===== src/rtl/display_pkg.sv =====
// Shared types and helpers for the seven-segment scan controller.
//
// Contents:
//   scan_state_t  - scheduler state (IDLE, BLANK, DRIVE)
//   nibble_t      - one hex digit value
//   next_idx_t    - result of the circular enabled-digit search
//   next_enabled  - finds the next enabled digit after idx, circularly,
//                   and flags whether the search wrapped (a frame boundary)
package display_pkg;

    // Upper bound on digits the search helper can handle.
    localparam int MAX_DIGITS = 16;
    localparam int IDX_W      = 4;
    localparam int CNT_W      = IDX_W + 1;

    typedef enum logic [1:0] {
        IDLE,
        BLANK,
        DRIVE
    } scan_state_t;

    typedef logic [3:0] nibble_t;

    typedef struct packed {
        logic             found;
        logic             wrap;
        logic [IDX_W-1:0] idx;
    } next_idx_t;

    // Offsets 1..num are tried in order, so the current digit itself is the
    // last candidate; with a single enabled digit it returns itself and wraps.
    function automatic next_idx_t next_enabled(
        input logic [MAX_DIGITS-1:0] en,
        input logic [IDX_W-1:0]      idx,
        input logic [CNT_W-1:0]      num
    );
        next_idx_t        r;
        logic [CNT_W-1:0] cand;
        r = '0;
        for (int k = 1; k <= MAX_DIGITS; k++) begin
            cand = {1'b0, idx} + CNT_W'(k);
            if (cand >= num) begin
                cand = cand - num;
            end
            if (!r.found && (CNT_W'(k) <= num) && en[cand[IDX_W-1:0]]) begin
                r.found = 1'b1;
                r.idx   = cand[IDX_W-1:0];
                r.wrap  = (cand[IDX_W-1:0] <= idx);
            end
        end
        return r;
    endfunction

endpackage


===== src/rtl/display_scan_timer.sv =====
// Dwell/blank interval timer for the scan controller.
//
// Ports:
//   clk, reset  - clock, synchronous active-low reset
//   clear       - restart counting from zero on the next edge
//   last_count  - terminal count minus one (the final count value)
//   done        - high while the count sits at last_count
//
// The count saturates at last_count so it never wraps past terminal.
module scan_timer #(
    parameter int WIDTH = 2
) (
    input  logic             clk,
    input  logic             reset,
    input  logic             clear,
    input  logic [WIDTH-1:0] last_count,
    output logic             done
);

    logic [WIDTH-1:0] count_q, count_d;

    assign done = (count_q == last_count);

    always_comb begin
        count_d = count_q;
        if (clear) begin
            count_d = '0;
        end else if (!done) begin
            count_d = count_q + WIDTH'(1);
        end
    end

    always_ff @(posedge clk) begin
        if (!reset) begin
            count_q <= '0;
        end else begin
            count_q <= count_d;
        end
    end

endmodule


===== src/rtl/display_scan_ctrl.sv =====
// Time-multiplexing scheduler for a common-anode seven-segment display.
// Picks one enabled digit at a time, shows its nibble on hex_out, blanks all
// anodes for BLANK_CYCLES, then drives that digit's anode for DWELL_CYCLES.
// Display values are double-buffered: loads while scanning land in a staging
// buffer that is committed to the shadow buffer only at a frame wrap.
//
// Ports:
//   clk, reset  - clock, synchronous active-low reset
//   digit_en    - per-digit enable, disabled digits are skipped
//   digit_val   - nibble per digit, digit i at [4i+3:4i]
//   load        - capture digit_val (direct to shadow in IDLE, else staged)
//   hex_out     - nibble for the shared decoder
//   anode_n     - active-low anode drives, at most one low
//   scan_idx    - index of the current digit
//   frame_done  - one-cycle pulse after each frame wrap
//
// Supports up to display_pkg::MAX_DIGITS digits.
module display_scan_ctrl
    import display_pkg::*;
#(
    parameter int NUM_DIGITS   = 2,
    parameter int DWELL_CYCLES = 10000,
    parameter int BLANK_CYCLES = 200,
    localparam int SCAN_W      = (NUM_DIGITS > 1) ? $clog2(NUM_DIGITS) : 1
) (
    input  logic                    clk,
    input  logic                    reset,
    input  logic [NUM_DIGITS-1:0]   digit_en,
    input  logic [4*NUM_DIGITS-1:0] digit_val,
    input  logic                    load,
    output logic [3:0]              hex_out,
    output logic [NUM_DIGITS-1:0]   anode_n,
    output logic [SCAN_W-1:0]       scan_idx,
    output logic                    frame_done
);

    localparam int MAX_CNT = (DWELL_CYCLES > BLANK_CYCLES) ? DWELL_CYCLES : BLANK_CYCLES;
    localparam int TMR_W   = (MAX_CNT > 1) ? $clog2(MAX_CNT) : 1;

    scan_state_t             state_q, state_d;
    logic [SCAN_W-1:0]       scan_idx_q, scan_idx_d;
    logic [NUM_DIGITS-1:0]   anode_n_q, anode_n_d;
    nibble_t                 hex_out_q, hex_out_d;
    logic                    frame_done_q, frame_done_d;
    logic [4*NUM_DIGITS-1:0] staging_q, staging_d;
    logic [4*NUM_DIGITS-1:0] shadow_q, shadow_d;
    logic                    pend_q, pend_d;

    logic                    tmr_clear;
    logic                    tmr_done;
    logic [TMR_W-1:0]        tmr_last;
    logic                    advance;
    logic [MAX_DIGITS-1:0]   en_ext;
    logic [IDX_W-1:0]        search_from;
    next_idx_t               nxt;

    assign en_ext = MAX_DIGITS'(digit_en);

    // Searching from the last digit in IDLE yields the lowest enabled index,
    // so one search instance serves both the start-up and advance cases.
    assign search_from = (state_q == IDLE) ? IDX_W'(NUM_DIGITS - 1) : IDX_W'(scan_idx_q);
    assign nxt         = next_enabled(en_ext, search_from, CNT_W'(NUM_DIGITS));

    assign tmr_last = (state_q == DRIVE) ? TMR_W'(DWELL_CYCLES - 1) : TMR_W'(BLANK_CYCLES - 1);

    scan_timer #(
        .WIDTH(TMR_W)
    ) u_timer (
        .clk       (clk),
        .reset     (reset),
        .clear     (tmr_clear),
        .last_count(tmr_last),
        .done      (tmr_done)
    );

    // Next-state and registered-output logic. Outputs are computed from the
    // next state so anodes and hex_out change on the same edge as the state.
    always_comb begin
        state_d      = state_q;
        scan_idx_d   = scan_idx_q;
        staging_d    = staging_q;
        shadow_d     = shadow_q;
        pend_d       = pend_q;
        frame_done_d = 1'b0;
        hex_out_d    = hex_out_q;
        anode_n_d    = '1;
        tmr_clear    = 1'b0;
        advance      = 1'b0;

        case (state_q)
            IDLE: begin
                tmr_clear = 1'b1;
                if (load) begin
                    shadow_d = digit_val;
                end
                if (|digit_en) begin
                    state_d    = BLANK;
                    scan_idx_d = SCAN_W'(nxt.idx);
                end
            end
            BLANK: begin
                // A disabled current digit aborts ahead of the timer.
                if (!digit_en[scan_idx_q]) begin
                    advance = 1'b1;
                end else if (tmr_done) begin
                    state_d   = DRIVE;
                    tmr_clear = 1'b1;
                end
            end
            DRIVE: begin
                if (!digit_en[scan_idx_q] || tmr_done) begin
                    advance = 1'b1;
                end
            end
            default: begin
                state_d = IDLE;
            end
        endcase

        if ((state_q != IDLE) && load) begin
            staging_d = digit_val;
            pend_d    = 1'b1;
        end

        // A wrap is a frame boundary: commit the pending update, with a
        // same-cycle load taking priority over the staged value.
        if (advance) begin
            tmr_clear = 1'b1;
            if (!nxt.found) begin
                state_d = IDLE;
            end else begin
                state_d    = BLANK;
                scan_idx_d = SCAN_W'(nxt.idx);
                if (nxt.wrap) begin
                    frame_done_d = 1'b1;
                    if (load) begin
                        shadow_d = digit_val;
                    end else if (pend_q) begin
                        shadow_d = staging_q;
                    end
                    pend_d = 1'b0;
                end
            end
        end

        if (state_d != IDLE) begin
            hex_out_d = shadow_d[{scan_idx_d, 2'b00} +: 4];
        end
        if (state_d == DRIVE) begin
            anode_n_d[scan_idx_d] = 1'b0;
        end
    end

    always_ff @(posedge clk) begin
        if (!reset) begin
            state_q      <= IDLE;
            scan_idx_q   <= '0;
            anode_n_q    <= '1;
            hex_out_q    <= '0;
            frame_done_q <= 1'b0;
            staging_q    <= '0;
            shadow_q     <= '0;
            pend_q       <= 1'b0;
        end else begin
            state_q      <= state_d;
            scan_idx_q   <= scan_idx_d;
            anode_n_q    <= anode_n_d;
            hex_out_q    <= hex_out_d;
            frame_done_q <= frame_done_d;
            staging_q    <= staging_d;
            shadow_q     <= shadow_d;
            pend_q       <= pend_d;
        end
    end

    assign hex_out    = hex_out_q;
    assign anode_n    = anode_n_q;
    assign scan_idx   = scan_idx_q;
    assign frame_done = frame_done_q;

endmodule


===== config.mk =====
export PLATFORM = ihp-sg13g2
export DESIGN_NAME = display_scan_ctrl
export DESIGN_NICKNAME = d
export VERILOG_FILES = /design/src/rtl/display_pkg.sv /design/src/rtl/display_scan_timer.sv /design/src/rtl/display_scan_ctrl.sv
export SDC_FILE = /design/constraint.sdc
export NUM_CORES = 1
export LEC_CHECK = 0
export ABC_AREA = 1
export BUFFER_PORTS_ARGS = -buffer_cell sg13g2_buf_4
export CORE_AREA = 18 18 106 109
export CTS_CLUSTER_SIZE = 8
export DETAILED_ROUTE_END_ITERATION = 10
export DIE_AREA = 0 0 124 127
export HOLD_SLACK_MARGIN = 0.02
export PLACE_DENSITY = 0.77
export SYNTH_ARGS = -nofsm -noshare
export SYNTH_HDL_FRONTEND = slang
export SYNTH_SLANG_ARGS = --single-unit

===== constraint.sdc =====
create_clock -name clk -period 2.6 [get_ports clk]
set_clock_uncertainty 0.1 [all_clocks]
set_input_delay 0.52 -clock clk [delete_from_list [all_inputs] [get_ports clk]]
set_output_delay 0.52 -clock clk [all_outputs]
set_load 0.1 [all_outputs]

======== Word level (Yosys, flattened, before mapping) ========
Index checks and enable logic that the tools add are counted.
word-level totals
  logic and storage cells ................. 86
  bits of input ports ..................... 13
  flip-flop bits (word level) ............. 41
operators by class
  mux-type cells .......................... 43
  $add $sub $neg .......................... 5
  shift-type cells ........................ 1
  eq/ne operators ......................... 4
  reductions and logical operators ........ 13
  order comparisons ....................... 9
  bitwise operators ....................... 2
operators with widths
  operator               number
  $mux 8                 7
  $mux 1                 21
  $add 14x1->14 const B  1
  $eq 14x14->1           1
  $mux 14                1
  $mux 6                 2
  $lt 4x5->1 const B     2
  $bmux 1 s4             2
  $le 4x1->1             2
  $mux 2                 4
  $mux 4                 2
  $shiftx 8x4->4         1
  $pmux 2 s3             1
  $eq 2x2->1 const B     2
  $lt 1x2->1 const B     2
  $pmux 1 s2             2
  $reduce_bool 2->1      2
  $reduce_or 2->1        2
  $sub 3x2->4 const B    1
  $add 1x2->3 const B    1
  $ge 3x2->1 const B     1
  $logic_and 1x1->1      3
  $reduce_and 3->1       1
  $sub 2x2->3 const B    1
  11 further kinds       12

======== Depth between registers and ports, before layout ========
  depth after elaboration ................. 20
  depth in mapped cells ................... 16

======== Modules after synthesis ========
A second synthesis with hierarchy kept.
unflattened totals
  cell total of the unflattened synthesis .. 351
  area, all modules ....................... 4,868.0 µm²
by module, submodules not included
  module             sequential area each (µm²)  cells an instance  instances  area each (µm²)
  display_scan_ctrl  1,322.7                     231                1          3,082.7
  scan_timer         685.8                       120                1          1,785.3

======== Worst setup path after synthesis ========
OpenSTA, ideal clock, no wires.
  path kind ............................... flip-flop to flip-flop
  start ................................... reg scan_idx_q (netlist: scan_idx)
  end ..................................... reg hex_out_q[0] (netlist: hex_out[0])
  data arrival time ....................... 1,518 ps
  library setup time ...................... 122 ps
  stages on the path, launching flop included .. 10
  path buffers ............................ 1
  slack ................................... 860 ps
  clock period less this slack ............ 1,740 ps
  cell sequence ........................... dfrbpq_1 -> mux2_1 -> o21ai_1 -> nand3_1 -> buf_4 -> o21ai_1 -> nand2_1 -> nand2_1 -> nor2_1 -> nor2_1
between the ends
  cells in the longest elaborated chain, start to end .. 15
  elaborated cells between the ends (all ways) .. 39
  classes of those cells .................. 4 x add/sub; 4 x order compare; 1 x shift; 25 x mux; 5 x reduce/logical
ends and longest elaborated chain
  item                                                                  line                      text
  start, declared                                                       display_scan_ctrl.sv:41   logic [SCAN_W-1:0] scan_idx_q, scan_idx_d;
  start signal, assigned                                                display_scan_ctrl.sv:166  scan_idx_q <= scan_idx_d;
  parallel branches: the longest is 15 deep, another holds $sub 3x2->4  --
  end signal, assigned                                                  display_scan_ctrl.sv:168  hex_out_q <= hex_out_d;
  end, declared                                                         display_scan_ctrl.sv:43   nibble_t hex_out_q, hex_out_d;
Parallel ways; which one is timed is not known. The select of a mux whose other input is x is not followed.
A chain may end at the register's enable or synchronous reset.

======== Worst setup path after layout ========
  start ................................... reg u_timer.count_q[10]
  end ..................................... reg hex_out_q[2] (netlist: hex_out[2])
between the ends
  cells in the longest elaborated chain, start to end .. 6
  elaborated cells between the ends (all ways) .. 12
  classes of those cells .................. 1 x eq/ne; 1 x shift; 8 x mux; 2 x reduce/logical
ends and longest elaborated chain
  item                                                        line                                                text
  start, declared                                             display_scan_timer.sv:20                            logic [WIDTH-1:0] count_q, count_d;
  start signal, assigned                                      display_scan_timer.sv:37                            count_q <= count_d;
  $eq 14x14->1 *                                              display_scan_timer.sv:22                            assign done = (count_q == last_count);
  $logic_or 1x1->1 / $mux 2 (equally long branches)           display_scan_ctrl.sv:111, display_scan_ctrl.sv:105
  $mux 1 / $mux 2 (equally long branches)                     display_scan_ctrl.sv:111, display_scan_ctrl.sv:103
  $pmux 1 s2 / $pmux 2 s3 (equally long branches)             display_scan_ctrl.sv:90                             case (state_q)
  $mux 8, or another cell as far along                        display_scan_ctrl.sv:127                            if (advance) begin
  $shiftx 8x4->4 / $reduce_bool 2->1 (equally long branches)  display_scan_ctrl.sv:147, display_scan_ctrl.sv:146
Mark *: on every way between the ends. The rest lies on a longest branch, timed or not.

==> metrics.cfg <==
[status]
status = completed

[power]
cellPowerDensity_nw_per_um2 = 280
p_leak_uw = 0.187
ir_worst_vdd_v = 0.00682

[critical_path]
crit_arrival_ns = 1.79
critPathRequiredTime_ns = 2.61
r2r_cells = 13
critPathLaunchType = flop
path_class = flop to flop
reg2reg_to = hex_out[2]
crit_fanout = 8
r2r_setup_slack_ns = 0.82
end_kind = flop
rr_startpoint = u_timer.count_q[10]

[synthesis]
yosysWarningCount = 1
yosys.area.top_type_share = 0.489
yosysTopAreaCell = dfrbpq_1
synth.distinct_cells = 25
synth_area_per_cell_sq_um = 13.8
syn-cell-area_sq_um = 4110
synthCells = 297
ys_ff_latch = 41
yosysSeqAreaShare = 0.489
synth.most_common_cell = nand2_1
synth_commonest_cells = nand2_1, nor2_1, dfrbpq_1, inv_1, a21oi_1
ys_top_cells_by_area = dfrbpq_1, nand2_1, nor2_1
ys.flop_type = dfrbpq_1

[timing]
grt_setup_unrepaired = no
period_minus_slack_ns = 1.78
worstMarginPinSlew_ns = 0.426
max_freq_ghz = 0.562
drv_slew = 0
fin_crit_sh = 0.684
finalSetupTns_ns = 0
setup_viol = 0
final_hold_viol_count = 0
setup_ws_ns = 0.822
max_slew_margin = 0.830
drv_fanout = 0

[die]
num_tap_cells = 0
initial_core_util = 0.541
core_area_sq_um = 7600
die_area_sq_um = 15700
die_h_um = 127
die_x_um = 124
boundaryPins = 21
rows = 23

[global_routing]
grt_max_degree = 9
track_usage = 0.0645
grt-ovfl-total = 0
grt_pass1_wl_um = 11400
antenna_found_initial = 0
grt_pass1_vias = 1981

[clock_network]
clock_latency_ns = 0.23
numCtsBuffers = 9
cts_tree = done
cts_buffer_depth = 2
cts_setup_buffers = 0
h-tree-depth = 3
cts.clk_slew.worst_paths_ns = 0.04
ctsResizeCount = 0
clockRootBuffer = buf_4
clock_sinks = 41
cts_hold_buf = 0

[final_layout]
final_area_sq_um = 4850
layout.cells.non_filler = 377
area_growth_syn_to_layout_pct = 18.2
antenna_cells = 0
final_util = 0.639
nNetsFinal = 385
layout-drive-gt1-share = 0.119

[placement]
dp_worst_setup_slack_ns = 0.641
dpl-instance-area_sq_um = 4680
dp_hpwl_um = 5400
dp_cells = 361
gp_congestion = 0.471
io_buffer_count = 20

[drt]
via_per_inst = 5.23
first_iter_violations = 137
drc = 0
wl_um = 6760
vias = 1971
drt-pass1-iter-count = 5
antenna_left = 0
wl_per_cell_um = 17.9

[min_path]
min_to = staging_q[7]
worstHoldStart = staging_q[7]
hold_depth = 2
hold_class = flop to flop

[run]
cap_violations = 0

## kinds of logic after synthesis
| family | after synthesis | synth area share |
|---|---|---|
| muxes | 1 | 0.00442 |
| other | 1 | 0.00177 |
| AOI/OAI and AO/OA | 56 | 0.126 |
| buffers and inverters | 48 | 0.0787 |
| DFF | 41 | 0.489 |
| and+or+nand+nor | 148 | 0.293 |
| xor gates and xnor gates | 2 | 0.00707 |
## where the power goes
part | switching (uW) | internal, uW
combinational | 122 | 57.3
sequential | 9.17 | 886
clock | 150 | 135
total | 281 | 1080
## flip-flops by register name (all words and copies together) (netlist names)
register	cells
anode_n	2
state_q	2
scan_idx	1
staging_q	8
hex_out	4
u_timer.count_q	14
shadow_q	8
pend_q	1
frame_done	1
## worst max-delay path by stage
stage / slack, ns / from / depth (start not counted) / endpoint
2_1_floorplan: 0.86 / scan_idx / 9 / hex_out[0]
3_3_place_gp: 0.66 / digit_en[1] / 10 / hex_out[2]
3_5_place_dp: 0.64 / digit_en[1] / 10 / hex_out[2]
4_1_cts: 0.83 / u_timer.count_q[10] / 13 / hex_out[2]
5_1_grt: 0.61 / u_timer.count_q[8] / 13 / hex_out[2]
6_report: 0.82 / u_timer.count_q[10] / 13 / hex_out[2]
## placed cells by master, fill, tap and decap left out, drive strengths merged
cell / synthesis / final
nand2: 58 / 58
nor2: 47 / 47
inv: 38 / 45
buf: 10 / 43
dfrbpq: 41 / 41
tiehi: 1 / 41
a21oi: 26 / 26
o21ai: 24 / 24
nor3: 14 / 14
nand3: 11 / 11
a22oi: 6 / 6
and2: 6 / 6
nand2b: 5 / 5
nand4: 3 / 3
nor2b: 3 / 3
xnor2: 2 / 2
or2: 1 / 1
mux2: 1 / 1
## layer usage
| metal | part of all wire | track usage | routed length (um) | up-vias |
|---|---|---|---|---|
| Metal1 | - | - | - | 1109 |
| Metal2 | 0.60 | 0.192 | 4060 | 815 |
| Metal3 | 0.36 | 0.0818 | 2450 | 47 |
| Metal4 | 0.037 | 0 | 249 | 0 |
| Metal5 | 0 | 0 | 0 | - |
## worst max-delay path, cell delays in order, from the launching register on
cell	delay, ns
dfrbpq_1	0.22
nand2_2	0.07
nor2_1	0.09
nand2_1	0.07
nand2_1	0.04
nand3_1	0.21
nand2_2	0.09
nand3_1	0.20
buf_1	0.19
o21ai_1	0.17
nand2_1	0.09
nand2_1	0.04
nor2_1	0.05
nor2_1	0.04
## layout make-up
type | instances | area (sq um)
Fill cell | 433 | 2740
Sequential cell | 41 | 2010
Multi-Input combinational cell | 207 | 1770
Timing Repair Buffer | 34 | 392
Tie cell | 41 | 298
Inverter | 38 | 220
Clock buffer | 9 | 131
Clock inverter | 7 | 38.1
## metrics by stage
stage / power [uW] / hold WS [ns]
6_report: 1360 / 0.195
5_1_grt: 1410 / 0.219
4_1_cts: 1370 / 0.202
3_5_place_dp: 1080 / 0.188
3_3_place_gp: 1080 / 0.182
2_1_floorplan: 1040 / 0.168
(Power assumes the default switching activity.)
